### config.mk
export PLATFORM = asap7
export DESIGN_NAME = pong_game_ctrl
export DESIGN_NICKNAME = d
export VERILOG_FILES = /design/src/rtl/pong_pkg.sv /design/src/rtl/pong_ball_step.sv /design/src/rtl/pong_game_ctrl.sv
export SDC_FILE = /design/constraint.sdc
export NUM_CORES = 1
export LEC_CHECK = 0
export BUFFER_PORTS_ARGS = -buffer_cell BUFx4_ASAP7_75t_R
export CORE_MARGIN = 2
export CORE_UTILIZATION = 45
export CORNER = BC
export CTS_CLUSTER_DIAMETER = 20
export DETAILED_ROUTE_END_ITERATION = 12
export PLACE_DENSITY = 0.65
export RECOVER_POWER = 100
export SYNTH_ARGS = -nofsm -noshare
export SYNTH_HDL_FRONTEND = slang
export SYNTH_SLANG_ARGS = --single-unit
### constraint.sdc
# times in ps, capacitances in fF
create_clock -name clk_0 -period 410 [get_ports clk_0]
set_input_delay 41 -clock clk_0 [delete_from_list [all_inputs] [get_ports clk_0]]
set_output_delay 41 -clock clk_0 [all_outputs]
set_load 5 [all_outputs]
### src/rtl/pong_pkg.sv
`default_nettype none
// ============================================================================
// Module      : pong_pkg
// Description : Shared playfield geometry and game-state encoding for the
//               pong controller and renderer.
// Revision    : 1.0 - initial release
// ============================================================================
package pong_pkg;

    // Playfield and sprite geometry in pixels
    localparam int H_VIDEO       = 640;
    localparam int V_VIDEO       = 480;
    localparam int SQUARE_WIDTH  = 16;
    localparam int PADDLE_WIDTH  = 12;
    localparam int PADDLE_HEIGHT = 96;

    // Game state encoding, also decoded by the renderer
    typedef logic [1:0] pong_state_t;

    localparam pong_state_t ST_STARTUP = 2'd0;
    localparam pong_state_t ST_SERVE   = 2'd1;
    localparam pong_state_t ST_PLAY    = 2'd2;
    localparam pong_state_t ST_OVER    = 2'd3;

endpackage
`default_nettype wire

### src/rtl/pong_ball_step.sv
`default_nettype none
// ============================================================================
// Module      : pong_ball_step
// Description : One-frame ball advance: next position, vertical direction,
//               paddle hit and miss flags. Purely combinational.
// Revision    : 1.0 - initial release
// ============================================================================
module pong_ball_step
    import pong_pkg::*;
#(
    parameter int H_ACTIVE = H_VIDEO,
    parameter int V_ACTIVE = V_VIDEO,
    parameter int SQ_W     = SQUARE_WIDTH,
    parameter int PAD_W    = PADDLE_WIDTH,
    parameter int PAD_H    = PADDLE_HEIGHT,
    parameter int PAD1_X   = 32,
    parameter int PAD2_X   = 596,
    parameter int SPEED    = 4
) (
    input  logic [9:0] i_x,
    input  logic [9:0] i_y,
    input  logic       i_dx,       // 1 = moving right
    input  logic       i_dy,       // 1 = moving down
    input  logic [9:0] i_p1_y,
    input  logic [9:0] i_p2_y,
    output logic [9:0] o_x,
    output logic [9:0] o_y,
    output logic       o_dy,
    output logic       o_hit_p1,
    output logic       o_hit_p2,
    output logic       o_miss_p1,  // ball left the field past paddle 1
    output logic       o_miss_p2   // ball left the field past paddle 2
);

    // 11-bit working width keeps sums like y+side+speed from wrapping
    localparam logic [10:0] c_SPD     = 11'(SPEED);
    localparam logic [10:0] c_SQ      = 11'(SQ_W);
    localparam logic [10:0] c_PH      = 11'(PAD_H);
    localparam logic [10:0] c_H       = 11'(H_ACTIVE);
    localparam logic [10:0] c_V       = 11'(V_ACTIVE);
    localparam logic [10:0] c_P1_FACE = 11'(PAD1_X + PAD_W);
    localparam logic [10:0] c_P2X     = 11'(PAD2_X);
    localparam logic [9:0]  c_P1_REB  = 10'(PAD1_X + PAD_W + 1);
    localparam logic [9:0]  c_P2_REB  = 10'(PAD2_X - SQ_W - 1);
    localparam logic [9:0]  c_Y_BOT   = 10'(V_ACTIVE - SQ_W);

    logic [10:0] w_x;
    logic [10:0] w_y;
    logic [10:0] w_p1_y;
    logic [10:0] w_p2_y;
    logic        w_p1_span;
    logic        w_p2_span;

    assign w_x    = {1'b0, i_x};
    assign w_y    = {1'b0, i_y};
    assign w_p1_y = {1'b0, i_p1_y};
    assign w_p2_y = {1'b0, i_p2_y};

    // Vertical overlap of ball and each paddle
    assign w_p1_span = (w_y + c_SQ >= w_p1_y) && (w_y <= w_p1_y + c_PH);
    assign w_p2_span = (w_y + c_SQ >= w_p2_y) && (w_y <= w_p2_y + c_PH);

    // Paddle contact: ball is in front of the paddle face and would reach it this frame
    assign o_hit_p1 = !i_dx && (w_x >= c_P1_FACE) && (w_x - c_SPD <= c_P1_FACE) && w_p1_span;
    assign o_hit_p2 = i_dx && (w_x + c_SQ <= c_P2X) && (w_x + c_SQ + c_SPD >= c_P2X) && w_p2_span;

    // A paddle hit takes priority over leaving the field
    assign o_miss_p1 = !i_dx && !o_hit_p1 && (w_x < c_SPD);
    assign o_miss_p2 = i_dx && !o_hit_p2 && (w_x + c_SQ + c_SPD >= c_H);

    // Vertical motion with clamp-and-reflect at top and bottom walls
    always_comb begin
        o_y  = i_y;
        o_dy = i_dy;
        if (!i_dy) begin
            if (w_y < c_SPD) begin
                o_y  = 10'd0;
                o_dy = 1'b1;
            end else begin
                o_y = 10'(w_y - c_SPD);
            end
        end else if (w_y + c_SQ + c_SPD > c_V) begin
            o_y  = c_Y_BOT;
            o_dy = 1'b0;
        end else begin
            o_y = 10'(w_y + c_SPD);
        end
    end

    // Horizontal motion; on a miss the position is left for the controller to recentre
    always_comb begin
        o_x = i_x;
        if (o_hit_p1) begin
            o_x = c_P1_REB;
        end else if (o_hit_p2) begin
            o_x = c_P2_REB;
        end else if (!o_miss_p1 && !o_miss_p2) begin
            o_x = i_dx ? 10'(w_x + c_SPD) : 10'(w_x - c_SPD);
        end
    end

endmodule
`default_nettype wire

### src/rtl/pong_game_ctrl.sv
`default_nettype none
// ============================================================================
// Module      : pong_game_ctrl
// Description : Pong game sequencer: startup menu, serve delay, rally with
//               ball physics, scoring and game-over screen.
// Revision    : 1.0 - initial release
// ============================================================================
module pong_game_ctrl
    import pong_pkg::*;
#(
    parameter int h_video       = H_VIDEO,
    parameter int v_video       = V_VIDEO,
    parameter int square_width  = SQUARE_WIDTH,
    parameter int paddle_width  = PADDLE_WIDTH,
    parameter int paddle_height = PADDLE_HEIGHT,
    parameter int paddle1_x     = 32,
    parameter int paddle2_x     = 596,
    parameter int ball_speed    = 4,
    parameter int serve_frames  = 60,
    parameter int win_score     = 11
) (
    input  logic       clk_0,
    input  logic       rst,
    input  logic       frame_tick,
    input  logic       key_any,
    input  logic [9:0] paddle1_ypos,
    input  logic [9:0] paddle2_ypos,
    output logic [9:0] square_xpos,
    output logic [9:0] square_ypos,
    output logic       sq_shown,
    output logic [3:0] score_p1,
    output logic [3:0] score_p2,
    output logic       game_startup,
    output logic       game_over
);

    localparam logic [9:0]  c_CX       = 10'((h_video - square_width) / 2);
    localparam logic [9:0]  c_CY       = 10'((v_video - square_width) / 2);
    localparam logic [15:0] c_CNT_LAST = 16'(serve_frames - 1);
    localparam logic [3:0]  c_WIN      = 4'(win_score);

    pong_state_t r_state;
    pong_state_t w_state_nxt;
    logic [9:0]  r_x, r_y, w_x_nxt, w_y_nxt;
    logic        r_dx, r_dy, w_dx_nxt, w_dy_nxt;
    logic [15:0] r_cnt, w_cnt_nxt;
    logic [3:0]  r_s1, r_s2, w_s1_nxt, w_s2_nxt, w_s1_inc, w_s2_inc;
    logic        r_shown, r_startup, r_over;

    logic [9:0]  w_step_x, w_step_y;
    logic        w_step_dy, w_hit_p1, w_hit_p2, w_miss_p1, w_miss_p2;

    pong_ball_step #(
        .H_ACTIVE (h_video),
        .V_ACTIVE (v_video),
        .SQ_W     (square_width),
        .PAD_W    (paddle_width),
        .PAD_H    (paddle_height),
        .PAD1_X   (paddle1_x),
        .PAD2_X   (paddle2_x),
        .SPEED    (ball_speed)
    ) u_step (
        .i_x       (r_x),
        .i_y       (r_y),
        .i_dx      (r_dx),
        .i_dy      (r_dy),
        .i_p1_y    (paddle1_ypos),
        .i_p2_y    (paddle2_ypos),
        .o_x       (w_step_x),
        .o_y       (w_step_y),
        .o_dy      (w_step_dy),
        .o_hit_p1  (w_hit_p1),
        .o_hit_p2  (w_hit_p2),
        .o_miss_p1 (w_miss_p1),
        .o_miss_p2 (w_miss_p2)
    );

    // Saturating score increments
    assign w_s1_inc = (r_s1 >= c_WIN) ? c_WIN : r_s1 + 4'd1;
    assign w_s2_inc = (r_s2 >= c_WIN) ? c_WIN : r_s2 + 4'd1;

    // Next-state logic for the game FSM, ball and scores
    always_comb begin
        w_state_nxt = r_state;
        w_x_nxt     = r_x;
        w_y_nxt     = r_y;
        w_dx_nxt    = r_dx;
        w_dy_nxt    = r_dy;
        w_cnt_nxt   = r_cnt;
        w_s1_nxt    = r_s1;
        w_s2_nxt    = r_s2;
        case (r_state)
            ST_STARTUP, ST_OVER: begin
                if (key_any) begin
                    w_state_nxt = ST_SERVE;
                    w_s1_nxt    = 4'd0;
                    w_s2_nxt    = 4'd0;
                    w_x_nxt     = c_CX;
                    w_y_nxt     = c_CY;
                    w_dx_nxt    = 1'b1;
                    w_dy_nxt    = 1'b1;
                    w_cnt_nxt   = 16'd0;
                end
            end
            ST_SERVE: begin
                if (frame_tick) begin
                    if (r_cnt == c_CNT_LAST) begin
                        w_state_nxt = ST_PLAY;
                        w_cnt_nxt   = 16'd0;
                    end else begin
                        w_cnt_nxt = r_cnt + 16'd1;
                    end
                end
            end
            ST_PLAY: begin
                if (frame_tick) begin
                    if (w_miss_p1 || w_miss_p2) begin
                        // Point scored: recentre and serve toward the player who conceded
                        w_x_nxt   = c_CX;
                        w_y_nxt   = c_CY;
                        w_dy_nxt  = 1'b1;
                        w_cnt_nxt = 16'd0;
                        if (w_miss_p1) begin
                            w_s2_nxt    = w_s2_inc;
                            w_dx_nxt    = 1'b0;
                            w_state_nxt = (w_s2_inc == c_WIN) ? ST_OVER : ST_SERVE;
                        end else begin
                            w_s1_nxt    = w_s1_inc;
                            w_dx_nxt    = 1'b1;
                            w_state_nxt = (w_s1_inc == c_WIN) ? ST_OVER : ST_SERVE;
                        end
                    end else begin
                        w_x_nxt  = w_step_x;
                        w_y_nxt  = w_step_y;
                        w_dy_nxt = w_step_dy;
                        w_dx_nxt = w_hit_p1 ? 1'b1 : (w_hit_p2 ? 1'b0 : r_dx);
                    end
                end
            end
            default: w_state_nxt = ST_STARTUP;
        endcase
    end

    // State and output registers; status flags are decoded from the next state
    always_ff @(posedge clk_0) begin
        if (rst) begin
            r_state   <= ST_STARTUP;
            r_x       <= c_CX;
            r_y       <= c_CY;
            r_dx      <= 1'b1;
            r_dy      <= 1'b1;
            r_cnt     <= 16'd0;
            r_s1      <= 4'd0;
            r_s2      <= 4'd0;
            r_startup <= 1'b1;
            r_over    <= 1'b0;
            r_shown   <= 1'b0;
        end else begin
            r_state   <= w_state_nxt;
            r_x       <= w_x_nxt;
            r_y       <= w_y_nxt;
            r_dx      <= w_dx_nxt;
            r_dy      <= w_dy_nxt;
            r_cnt     <= w_cnt_nxt;
            r_s1      <= w_s1_nxt;
            r_s2      <= w_s2_nxt;
            r_startup <= (w_state_nxt == ST_STARTUP);
            r_over    <= (w_state_nxt == ST_OVER);
            r_shown   <= (w_state_nxt == ST_PLAY);
        end
    end

    assign square_xpos  = r_x;
    assign square_ypos  = r_y;
    assign sq_shown     = r_shown;
    assign score_p1     = r_s1;
    assign score_p2     = r_s2;
    assign game_startup = r_startup;
    assign game_over    = r_over;

endmodule
`default_nettype wire

==> metrics.yaml, run 1 <==
h-tree-depth: 2
p_int_mw: 0.315
routabilityCongestion: 0.565
critPathLaunchType: "flip-flop"
nets: 625
required_ps: 447
max_freq_ghz: 2.69
io_pins: 55
max_stage_delay_ps: 59
netlist_area_um2: 64.5
rows: 43
path_buf_inv: 3
finalSetupTns_ps: 0
finalWirelength_um: 1380
seq_power_share_pct: 43.7
grt_pass1_vias: 4669
crit_start: "square_xpos[5]"
min_to: "r_cnt[10]"
grt_max_degree: 25
layout_commonest_cell: "INVx1"
antenna_left: 0
cp_slowest_cell: "DFFHQNx1"
hp-start: "rst"
path_class: "flip-flop to flip-flop"
reg2reg_from: "square_xpos[5]"
tightest_slew_ps: 144
drv_slew: 0
dr.pass1.iters: 4
fin_skew_ps: 3.12
insertion_delay_ps: 44
ys_warn_count: 1
path_clk_slew_ps: 22
ff2ff_setup_slack_ps: 38
synth_async_sr_flop_share_pct: 0
finalCritPeriodShare_pct: 90.8
rsz0062_at_grt: "false"
hold_viol: 0
p_leak_nw: 51.8
ctsResizeCount: 0
pwr-share-clk_pct: 38.0
cp_top_family: "simple AND/OR/NAND/NOR gates"
min_path_type: "input pin to flip-flop"
hold-worst-slack_ps: 15.8
grt_pass1_wl_um: 2200
arrival_ps: 409
synth_top_cell_area_share_pct: 22.2
slew_headroom_pct: 55.1
syn_inst: 568
avgSynthCellArea_um2: 0.113
clock_path_buffers: 2
mostFrequentLayoutCells: "60 x INVx1, 57 x AO21x1, 57 x BUFx4, 49 x DFFHQNx1, 39 x OA21x2"
synth_ff_type: "DFFHQNx1"
drc: 0
dpl.hpwl_um: 1060
r2r_end: "square_ypos[5]"
area_growth_pct: 11.0
cap_violations: 0
vdd_drop_max_mv: 3.34
diodes: 0
avgViaCountPerCell: 7.46
wl_m2_um: 551
core_um2: 138
crit_path_end_kind: "flip-flop"
finalNonFillerCells: 685
synth_top_area_cell: "DFFHQNx1"
clock_sinks: 49
postCtsSetupRepairBufs: 0
finalSetupViolCount: 0
wire_per_inst_um: 2.01
drtIter0Drc: 164
wl_m4_um: 82
r2r_cells: 12
period_needed_ps: 372
cts_tree: "built"
yosys-top-cells-area: "DFFHQNx1 22%, AO21x1 7.7%, OA21x2 6.2%"
switchingPower_mw: 0.104
crit_chain: "INVx1, AND5x1, FAx1, INVx1, AND5x1, AOI21x1, AO31x2, NAND2x1, OR2x2, AO21x1, BUFx2, OR2x2"
gr-total-overflow: 0
ys_ff_latch: 49
die_w_um: 16.0
power_mw: 0.419
dp_slack_ps: 44.8
grtUsageTotal_pct: 6.21
cts_hold_buf: 0
die-area_um2: 255
synthDistinctLibCells: 41
port_buffers: 52
drive_gt1_share_pct: 39.1
fin_ws_ps: 37.7
clockRootBuffer: "BUFx4"
outcome: "complete, no violations"
dp.cells: 677
vias: 5113
initial_core_util_pct: 46.7
wl_m3_um: 720
critPathMaxFanout: 10
numCtsBuffers: 5
whs_path_depth: 2
synth_seq_area_share_pct: 22.2
pwr_density_cell_mw_per_mm2: 5850
comb_power_share_pct: 18.3
swShare_pct: 24.9
die_h_um: 16.0
-- per-layer routing --
| layer | up-vias | part of all wire [%] | global-route usage [%] |
|---|---|---|---|
| M1 | 2027 | - | - |
| M2 | 2809 | 40 | 14.1 |
| M3 | 234 | 52 | 13.4 |
| M4 | 43 | 5.9 | 1.27 |
| M5 | 0 | 1.7 | 1.01 |
| M6 | 0 | 0 | 0 |
| M7 | - | 0 | 0 |
-- cell type report --
cell class | instances | area, um2
Inverter | 60 | 2.62
Sequential cell | 49 | 14.3
Tap cell | 86 | 2.51
Tie cell | 2 | 0.0875
Fill cell | 769 | 66.4
Clock buffer | 8 | 1.46
Timing Repair Buffer | 67 | 6.44
Multi-Input combinational cell | 413 | 44.2
-- sequential cells by signal (all words and copies together) (netlist names) --
register / flops
sq_shown: 1
score_p1: 4
r_state: 2
game_over: 1
r_cnt: 16
square_xpos: 10
square_ypos: 8
score_p2: 4
r_dx: 1
game_startup: 1
r_dy: 1
-- worst register-to-register path, delay by kind of cell (launching register included) --
kind            cells  stage delay [ps]
compound gates      3               63
fa+ha+maj           1               40
buf+inv             3               79
flops               1               59
simple gates        5              124
-- synthesized netlist by cell type (4+ instances only) --
master / number
INVx1: 60
AO21x1: 57
DFFHQNx1: 49
BUFx2: 41
OA21x2: 39
OR3x1: 33
NOR2x1: 32
AND2x2: 28
OR2x2: 24
NAND2x1: 23
OAI21x1: 20
XNOR2x2: 20
OA211x2: 17
AND4x1: 12
OR4x1: 12
AND3x1: 11
AOI21x1: 11
MAJx2: 9
AO32x1: 8
AO221x1: 7
AND5x1: 5
NAND3x1: 5
XOR2x2: 5
AOI211x1: 4
BUFx3: 4
-- worst max-delay path by stage --
| stage | slack (ps) | end | cells after the start |
|---|---|---|---|
| after floorplan | 28 | r_cnt[12] | 14 |
| after global placement | 49 | r_cnt[12] | 12 |
| after detailed placement | 45 | r_cnt[12] | 12 |
| after CTS | 44 | r_cnt[12] | 12 |
| after global routing | 26 | square_ypos[5] | 12 |
| final | 38 | square_ypos[5] | 12 |
-- metrics by stage --
step	util, %	cell area, um2
final	51.9	71.6
after global routing	51.9	71.6
after CTS	52.1	71.8
after floorplan	-	64.5
after global placement	51.0	70.3
after detailed placement	51.0	70.3
-- power groups by stage --
stage / clock network, mW / registers, mW / logic, mW
after detailed placement: 0 / 0.191 / 0.0773
after floorplan: 0 / 0.190 / 0.0630
final: 0.159 / 0.183 / 0.0768
after global placement: 0 / 0.190 / 0.0767
after global routing: 0.165 / 0.183 / 0.0799
after CTS: 0.160 / 0.183 / 0.0774
-- logic make-up after synthesis --
group	count (synthesis)	synth area share, %
AOI/OAI and AO/OA	174	29.6
xor gates and xnor gates	28	7.03
adders and majority gates	12	2.78
buffers and inverters	105	9.25
DFF	49	22.2
other	1	0.0679
and+or+nand+nor	199	29.1
Power figures use the tool's default switching activity.
==> run 2, diff against run 1 <==
--- a/config.mk
+++ b/config.mk
@@ -10,7 +10,9 @@
 export CORE_UTILIZATION = 45
 export CORNER = BC
 export CTS_CLUSTER_DIAMETER = 20
+export CTS_CLUSTER_SIZE = 20
 export DETAILED_ROUTE_END_ITERATION = 12
+export GPL_TIMING_DRIVEN = 0
 export PLACE_DENSITY = 0.65
 export RECOVER_POWER = 100
 export SYNTH_ARGS = -nofsm -noshare
==> run 2 against run 1 <==
Via count up 2.4%; worst hold slack better by 3.4 ps; count of clock-buffer cells in the layout down 1; power down 9.1%; fmax down 2.0%; highest routed layer unchanged.
==> metrics.yaml, run 2 (same netlist as run 1, synthesis figures left out) <==
largest_reg_flops: 16  # unchanged
port_buffers: 47  # -9.6%
fin_ws_ps: 30.0  # -7.75 ps
stdcell_area_um2: 72.8  # +1.7%
rsz0062_at_grt: "false"
wl_m3_um: 751  # +4.3%
dr.pass1.iters: 3  # -1
mostFrequentLayoutCells: "60 x INVx1, 57 x AO21x1, 52 x BUFx4, 49 x DFFHQNx1, 44 x BUFx2"
die-area_um2: 255  # unchanged
fin_skew_ps: 3.61  # +0.494 ps
clockRootBuffer: "BUFx4"
critPathLaunchType: "flip-flop"
tightest_slew_ps: 58.2  # -85.6 ps
nets: 651  # +4.2%
drive_gt1_share_pct: 41.6  # +2.5 points
grt_max_degree: 16  # -36%
drtIter0Drc: 138  # -16%
p_leak_nw: 52.8  # +2.0%
path_class: "flip-flop to flip-flop"
r2r_cells: 14  # +2
dp.cells: 702  # +3.7%
pwr_density_cell_mw_per_mm2: 5230  # -11%
required_ps: 448  # about the same
finalSetupViolCount: 0  # unchanged
finalCritPeriodShare_pct: 92.7  # +1.9 points
finalNonFillerCells: 711  # +3.8%
rows: 43  # unchanged
clock_sinks: 49  # unchanged
hold_viol: 0  # unchanged
critPathMaxFanout: 10  # unchanged
drv_slew: 0  # unchanged
busiest_layer: "M2"
placed_cell_area_um2: 71.8  # +2.1%
arrival_ps: 418  # +9 ps
grtUsageTotal_pct: 6.66  # +0.45 points
cts_tree: "built"
crit_path_end_kind: "flip-flop"
vias: 5234  # +2.4%
wl_m2_um: 563  # +2.2%
dpl.hpwl_um: 1140  # +7.5%
outcome: "complete, no violations"
antenna_left: 0  # unchanged
wire_per_inst_um: 2.03  # +1.0%
avgViaCountPerCell: 7.36  # -1.4%
grtUsagem2_pct: 14.8  # +0.70 points
cap_violations: 0  # unchanged
numCtsBuffers: 5  # unchanged
ff2ff_setup_slack_ps: 30  # -8 ps
min_path_type: "input pin to flip-flop"
slew_headroom_pct: 81.8  # +27 points
diodes: 0  # unchanged
insertion_delay_ps: 45  # about the same
grt.m3_usage_pct: 14.3  # +0.96 points
whs_path_depth: 3  # +1
dp_slack_ps: -5.02  # -49.8 ps
routabilityCongestion: 0.549  # -3.0%
core_um2: 138  # unchanged
top_register: "r_cnt"
use_m4_pct: 1.46  # +0.20 points
fin_util_pct: 52.8  # +0.90 points
die_h_um: 16.0  # unchanged
layout_commonest_cell: "INVx1"
finalSetupTns_ps: 0  # unchanged
wl_m4_um: 99  # +21%
multi_input_area_um2: 44.2  # unchanged
drc: 0  # unchanged
seqCellArea_um2: 14.3  # unchanged
finalWirelength_um: 1450  # +4.9%
grt_pass1_wl_um: 2320  # +5.5%
h-tree-depth: 2  # unchanged
period_needed_ps: 380  # +7.75 ps
clock_path_buffers: 2  # unchanged
grt_pass1_vias: 4858  # +4.0%
io_pins: 55  # unchanged
gr-total-overflow: 0  # unchanged
area_growth_pct: 13.0
initial_core_util_pct: 46.7  # unchanged
max_freq_ghz: 2.63  # -2.0%
path_clk_slew_ps: 23  # about the same
nFillCells: 784  # +2.0%
die_w_um: 16.0  # unchanged
vdd_drop_max_mv: 2.20  # -34%
[run 2: cell count changes in the layout (fill, tap and decap cells not counted), sizes merged]
cell,before,now
BUF,75,100
INV,60,61
[run 2: area by class of cell]
type / count / area share [%]
multi-input cells: 413 / 60.7
flip-flops and latches: 49 / 19.6
repair buffers: 48 / 6.71
plain buffers: 45 / 4.53
inverters: 60 / 3.60
well taps: 86 / 3.44
clock buffers: 7 / 1.18
clock inverters: 1 / 0.140
tie cells: 2 / 0.120
[run 2: stage by stage]
step           hold slack, ps  total power [mW]
2_1_floorplan            39.8             0.253
3_3_place_gp             43.6             0.270
3_5_place_dp             45.0             0.270
4_1_cts                  18.0             0.383
5_1_grt                  17.8             0.390
6_report                 19.3             0.381
[run 2: metal layers]
layer  part of all wire (%)  vias to the layer above
M1                        -                     2078
M2                       39                     2842
M3                       52                      269
M4                      6.8                       45
M5                      2.2                        0
M6                        0                        0
M7                        0                        -
[run 2: report_power, final]
part	internal [mW]	switching [mW]
Combinational	0.0383	0.0422
Clock	0.0538	0.0637
Sequential	0.181	0.00187
[run 2: timing repair]
action                                  in CTS  in global routing
endpoints found under the setup margin       3                  0
hold buffers                                 0                  0
gates resized for setup                      0                  0
setup buffers                                1                  0
[run 2: worst max-delay path, stage by stage (launching register included)]
cell	delay, ps
DFFHQNx1	36
BUFx2	25
OR2x2	22
INVx1	9
AND5x1	34
FAx1	41
INVx1	17
AND5x1	33
AOI21x1	10
AO31x2	19
NAND2x1	12
OR2x2	23
AO21x1	28
BUFx2	35
OR2x2	22
[run 2: path summary, 6_finish.rpt]
kind,startpoint,endpoint
hold reg to reg,square_xpos[0],square_xpos[0]
setup / recovery,square_xpos[2],square_ypos[6]
hold / removal,rst,square_ypos[9]
setup reg to reg,square_xpos[2],square_ypos[6]
==> run 3, diff against run 2 <==
--- a/config.mk
+++ b/config.mk
@@ -13,8 +13,10 @@
 export CTS_CLUSTER_SIZE = 20
 export DETAILED_ROUTE_END_ITERATION = 12
 export GPL_TIMING_DRIVEN = 0
-export PLACE_DENSITY = 0.65
+export PLACE_DENSITY = 0.64
 export RECOVER_POWER = 100
 export SYNTH_ARGS = -nofsm -noshare
 export SYNTH_HDL_FRONTEND = slang
+export SYNTH_HIERARCHICAL = 1
+export SYNTH_MINIMUM_KEEP_SIZE = 0
 export SYNTH_SLANG_ARGS = --single-unit
==> run 3 against run 2 <==
Critical path type unchanged; sequential power up 3%; register-to-register slack improved by 44 ps; clock skew decreased by 0.30 ps; area after synthesis is 6.6% higher; power increased by 6.4%.
==> metrics.yaml, run 3 <==
rsz0062_at_grt: "false"
ys_warn_count: 33  # +32
avgSynthCellArea_um2: 0.115  # +0.92%
layout_commonest_cell: "INVx1"
p_int_mw: 0.302  # +11%
tightest_slew_ps: 93.9  # +35.7 ps
synth_seq_area_share_pct: 21.6  # -0.52 points
avgViaCountPerCell: 7.18  # -2.5%
syn_inst: 600  # +5.6%
arrival_ps: 373  # -45 ps
cts_tree: "built"
top_register: "r_cnt"
grt_pass1_vias: 5043  # +3.8%
cp_slowest_cell: "DFFHQNx1"
path_class: "flip-flop to flip-flop"
required_ps: 447  # about the same
hold_viol: 0  # unchanged
ctsResizeCount: 0  # unchanged
rows: 45  # +4.7%
crit_chain: "INVx1, BUFx2, AND2x2, OA211x2, OA21x2, AND2x2, BUFx2, OA211x2, AOI211x1, OR3x1, BUFx2, XOR2x2, AND2x2"
synth_top_cell_area_share_pct: 21.6  # -0.52 points
numCtsBuffers: 5  # unchanged
path_buf_inv: 4  # unchanged
grt_pass1_wl_um: 2440  # +5.5%
finalWirelength_um: 1520  # +4.8%
io_pins: 55  # unchanged
nets: 684  # +5.1%
grtUsageTotal_pct: 6.80  # +0.14 points
largest_reg_flops: 16  # unchanged
diodes: 0  # unchanged
vdd_drop_max_mv: 3.13  # +42%
outcome: "complete, no violations"
port_buffers: 50  # +6.4%
ys_ff_latch: 51  # +4.1%
core_um2: 149  # +8.0%
ys_top_cells_by_count: "77 x INVx1, 51 x DFFHQNx1, 48 x AO21x1"
p_leak_nw: 56.1  # +6.1%
clock_sinks: 51  # +4.1%
drv_slew: 0  # unchanged
mostFrequentLayoutCells: "77 x INVx1, 55 x BUFx4, 51 x DFFHQNx1, 48 x AO21x1, 40 x OR3x1"
critPathMaxFanout: 9  # -1
drtIter0Drc: 139  # +0.72%
swShare_pct: 25.3  # -3.0 points
cp_top_family: "compound AO/OA/AOI/OAI gates"
synth_top_area_cell: "DFFHQNx1"
die_w_um: 16.4  # +2.4%
antenna_left: 0  # unchanged
pwr-share-clk_pct: 35.4  # +4.5 points
switchingPower_mw: 0.103  # -4.9%
slew_headroom_pct: 70.7  # -11 points
seq_power_share_pct: 46.5  # -1.5 points
yosys-top-cells-area: "DFFHQNx1 22%, XNOR2x2 6.3%, AO21x1 6.1%"
clockRootBuffer: "BUFx4"
postCtsSetupRepairBufs: 0  # -1
cap_violations: 0  # unchanged
synthDistinctLibCells: 47  # +15%
power_mw: 0.405  # +6.4%
finalSetupViolCount: 0  # unchanged
dr.pass1.iters: 3  # unchanged
path_clk_slew_ps: 22  # about the same
clock_path_buffers: 2  # unchanged
finalCritPeriodShare_pct: 81.9  # -11 points
drive_gt1_share_pct: 38.8  # -2.8 points
comb_power_share_pct: 18.1  # -3.1 points
synth_fp_nets: 627
cts_hold_buf: 0  # unchanged
gr-total-overflow: 0  # unchanged
nFillCells: 831  # +6.0%
die_h_um: 16.4  # +2.4%
grt_max_degree: 16  # unchanged
netlist_area_um2: 68.7  # +6.6%
dpl.hpwl_um: 1200  # +6.0%
crit_path_end_kind: "flip-flop"
max_stage_delay_ps: 38  # -3 ps
die-area_um2: 268  # +4.9%
finalSetupTns_ps: 0  # unchanged
fin_util_pct: 52.0  # -0.81 points
min_path_type: "input pin to flip-flop"
synth_async_sr_flop_share_pct: 0  # unchanged
initial_core_util_pct: 46.1  # -0.60 points
h-tree-depth: 2  # unchanged
vias: 5367  # +2.5%
routabilityCongestion: 0.565  # +3.0%
synth.most_common_cell: "INVx1"
period_needed_ps: 336  # -44.2 ps
pwr_density_cell_mw_per_mm2: 5230  # about the same
synth_ff_type: "DFFHQNx1"
insertion_delay_ps: 45  # about the same
wire_per_inst_um: 2.03  # -0.41%
max_freq_ghz: 2.98  # +13%
area_growth_pct: 12.7
drc: 0  # unchanged
critPathLaunchType: "flip-flop"
fin_skew_ps: 3.32  # -0.299 ps
## run 3: cell types whose count changed after synthesis, moves of 8 or more
cell / delta
AND2x2: +8
AND3x1: +17
AO21x1: -9
BUFx2: -20
INVx1: +17
NAND2x1: +12
NOR2x1: -13
OR2x2: -11
## run 3: tightest hold or removal path, stage by stage
cell	delay [ps]
BUFx3	14
INVx1	6
OR4x1	12
AOI21x1	7
## run 3: final cells by class
class | instances | area (um2) | share of cell area, %
buffer | 39 | 3.38 | 4.37
tap | 90 | 2.62 | 3.39
multi-input combinational | 432 | 46.8 | 60.4
sequential | 51 | 14.9 | 19.2
timing repair buffer | 50 | 5.10 | 6.59
inverter | 78 | 3.43 | 4.43
clock buffer | 8 | 1.25 | 1.62
## run 3: path summary, 6_finish.rpt
check	cells past startpoint	endpoint	slack (ps)	startpoint
max	13	r_cnt[4]	74	square_xpos[2]
min	4	score_p2[3]	23	frame_tick
max reg2reg	13	r_cnt[4]	74	square_xpos[2]
min reg2reg	1	r_cnt[12]	43	r_cnt[12]
## run 3: kinds of logic after synthesis
family	Yosys count	share of synthesized area [%]
flip-flops	51	21.6
adder cells (fa/ha/maj)	5	1.27
buffers and inverters	117	10.1
AND/OR/NAND/NOR	218	29.8
AO/OA/AOI/OAI	168	27.6
XOR/XNOR	41	9.61
## run 3: per-stage QoR
| step | cell area (um2) | setup slack, ps | hold WS (ps) | cells |
|---|---|---|---|---|
| floorplan | 68.7 | 88.2 | 39.2 | 600 |
| global placement | 76.4 | 83.4 | 41.6 | 740 |
| detailed placement | 76.4 | 81.6 | 41.5 | 740 |
| CTS | 77.7 | 84.0 | 22.8 | 748 |
| global route | 77.4 | 66.6 | 23.3 | 748 |
| finish | 77.4 | 74.1 | 23.2 | 748 |
## run 3: metal layers
| layer | track usage (%) | part of all wire [%] | wire length (um) |
|---|---|---|---|
| M7 | 0 | 0 | 0 |
| M2 | 15.6 | 42 | 630 |
| M6 | 0 | 0 | 0 |
| M4 | 1.69 | 7.0 | 106 |
| M5 | 1.29 | 1.9 | 29 |
| M3 | 14.1 | 49 | 748 |
## run 3: power by group through the flow
stage	clock (mW)	combinational, mW	sequential (mW)
floorplan	0	0.0569	0.196
global placement	0	0.0727	0.196
detailed placement	0	0.0733	0.196
CTS	0.145	0.0734	0.188
global route	0.149	0.0765	0.188
finish	0.143	0.0734	0.188
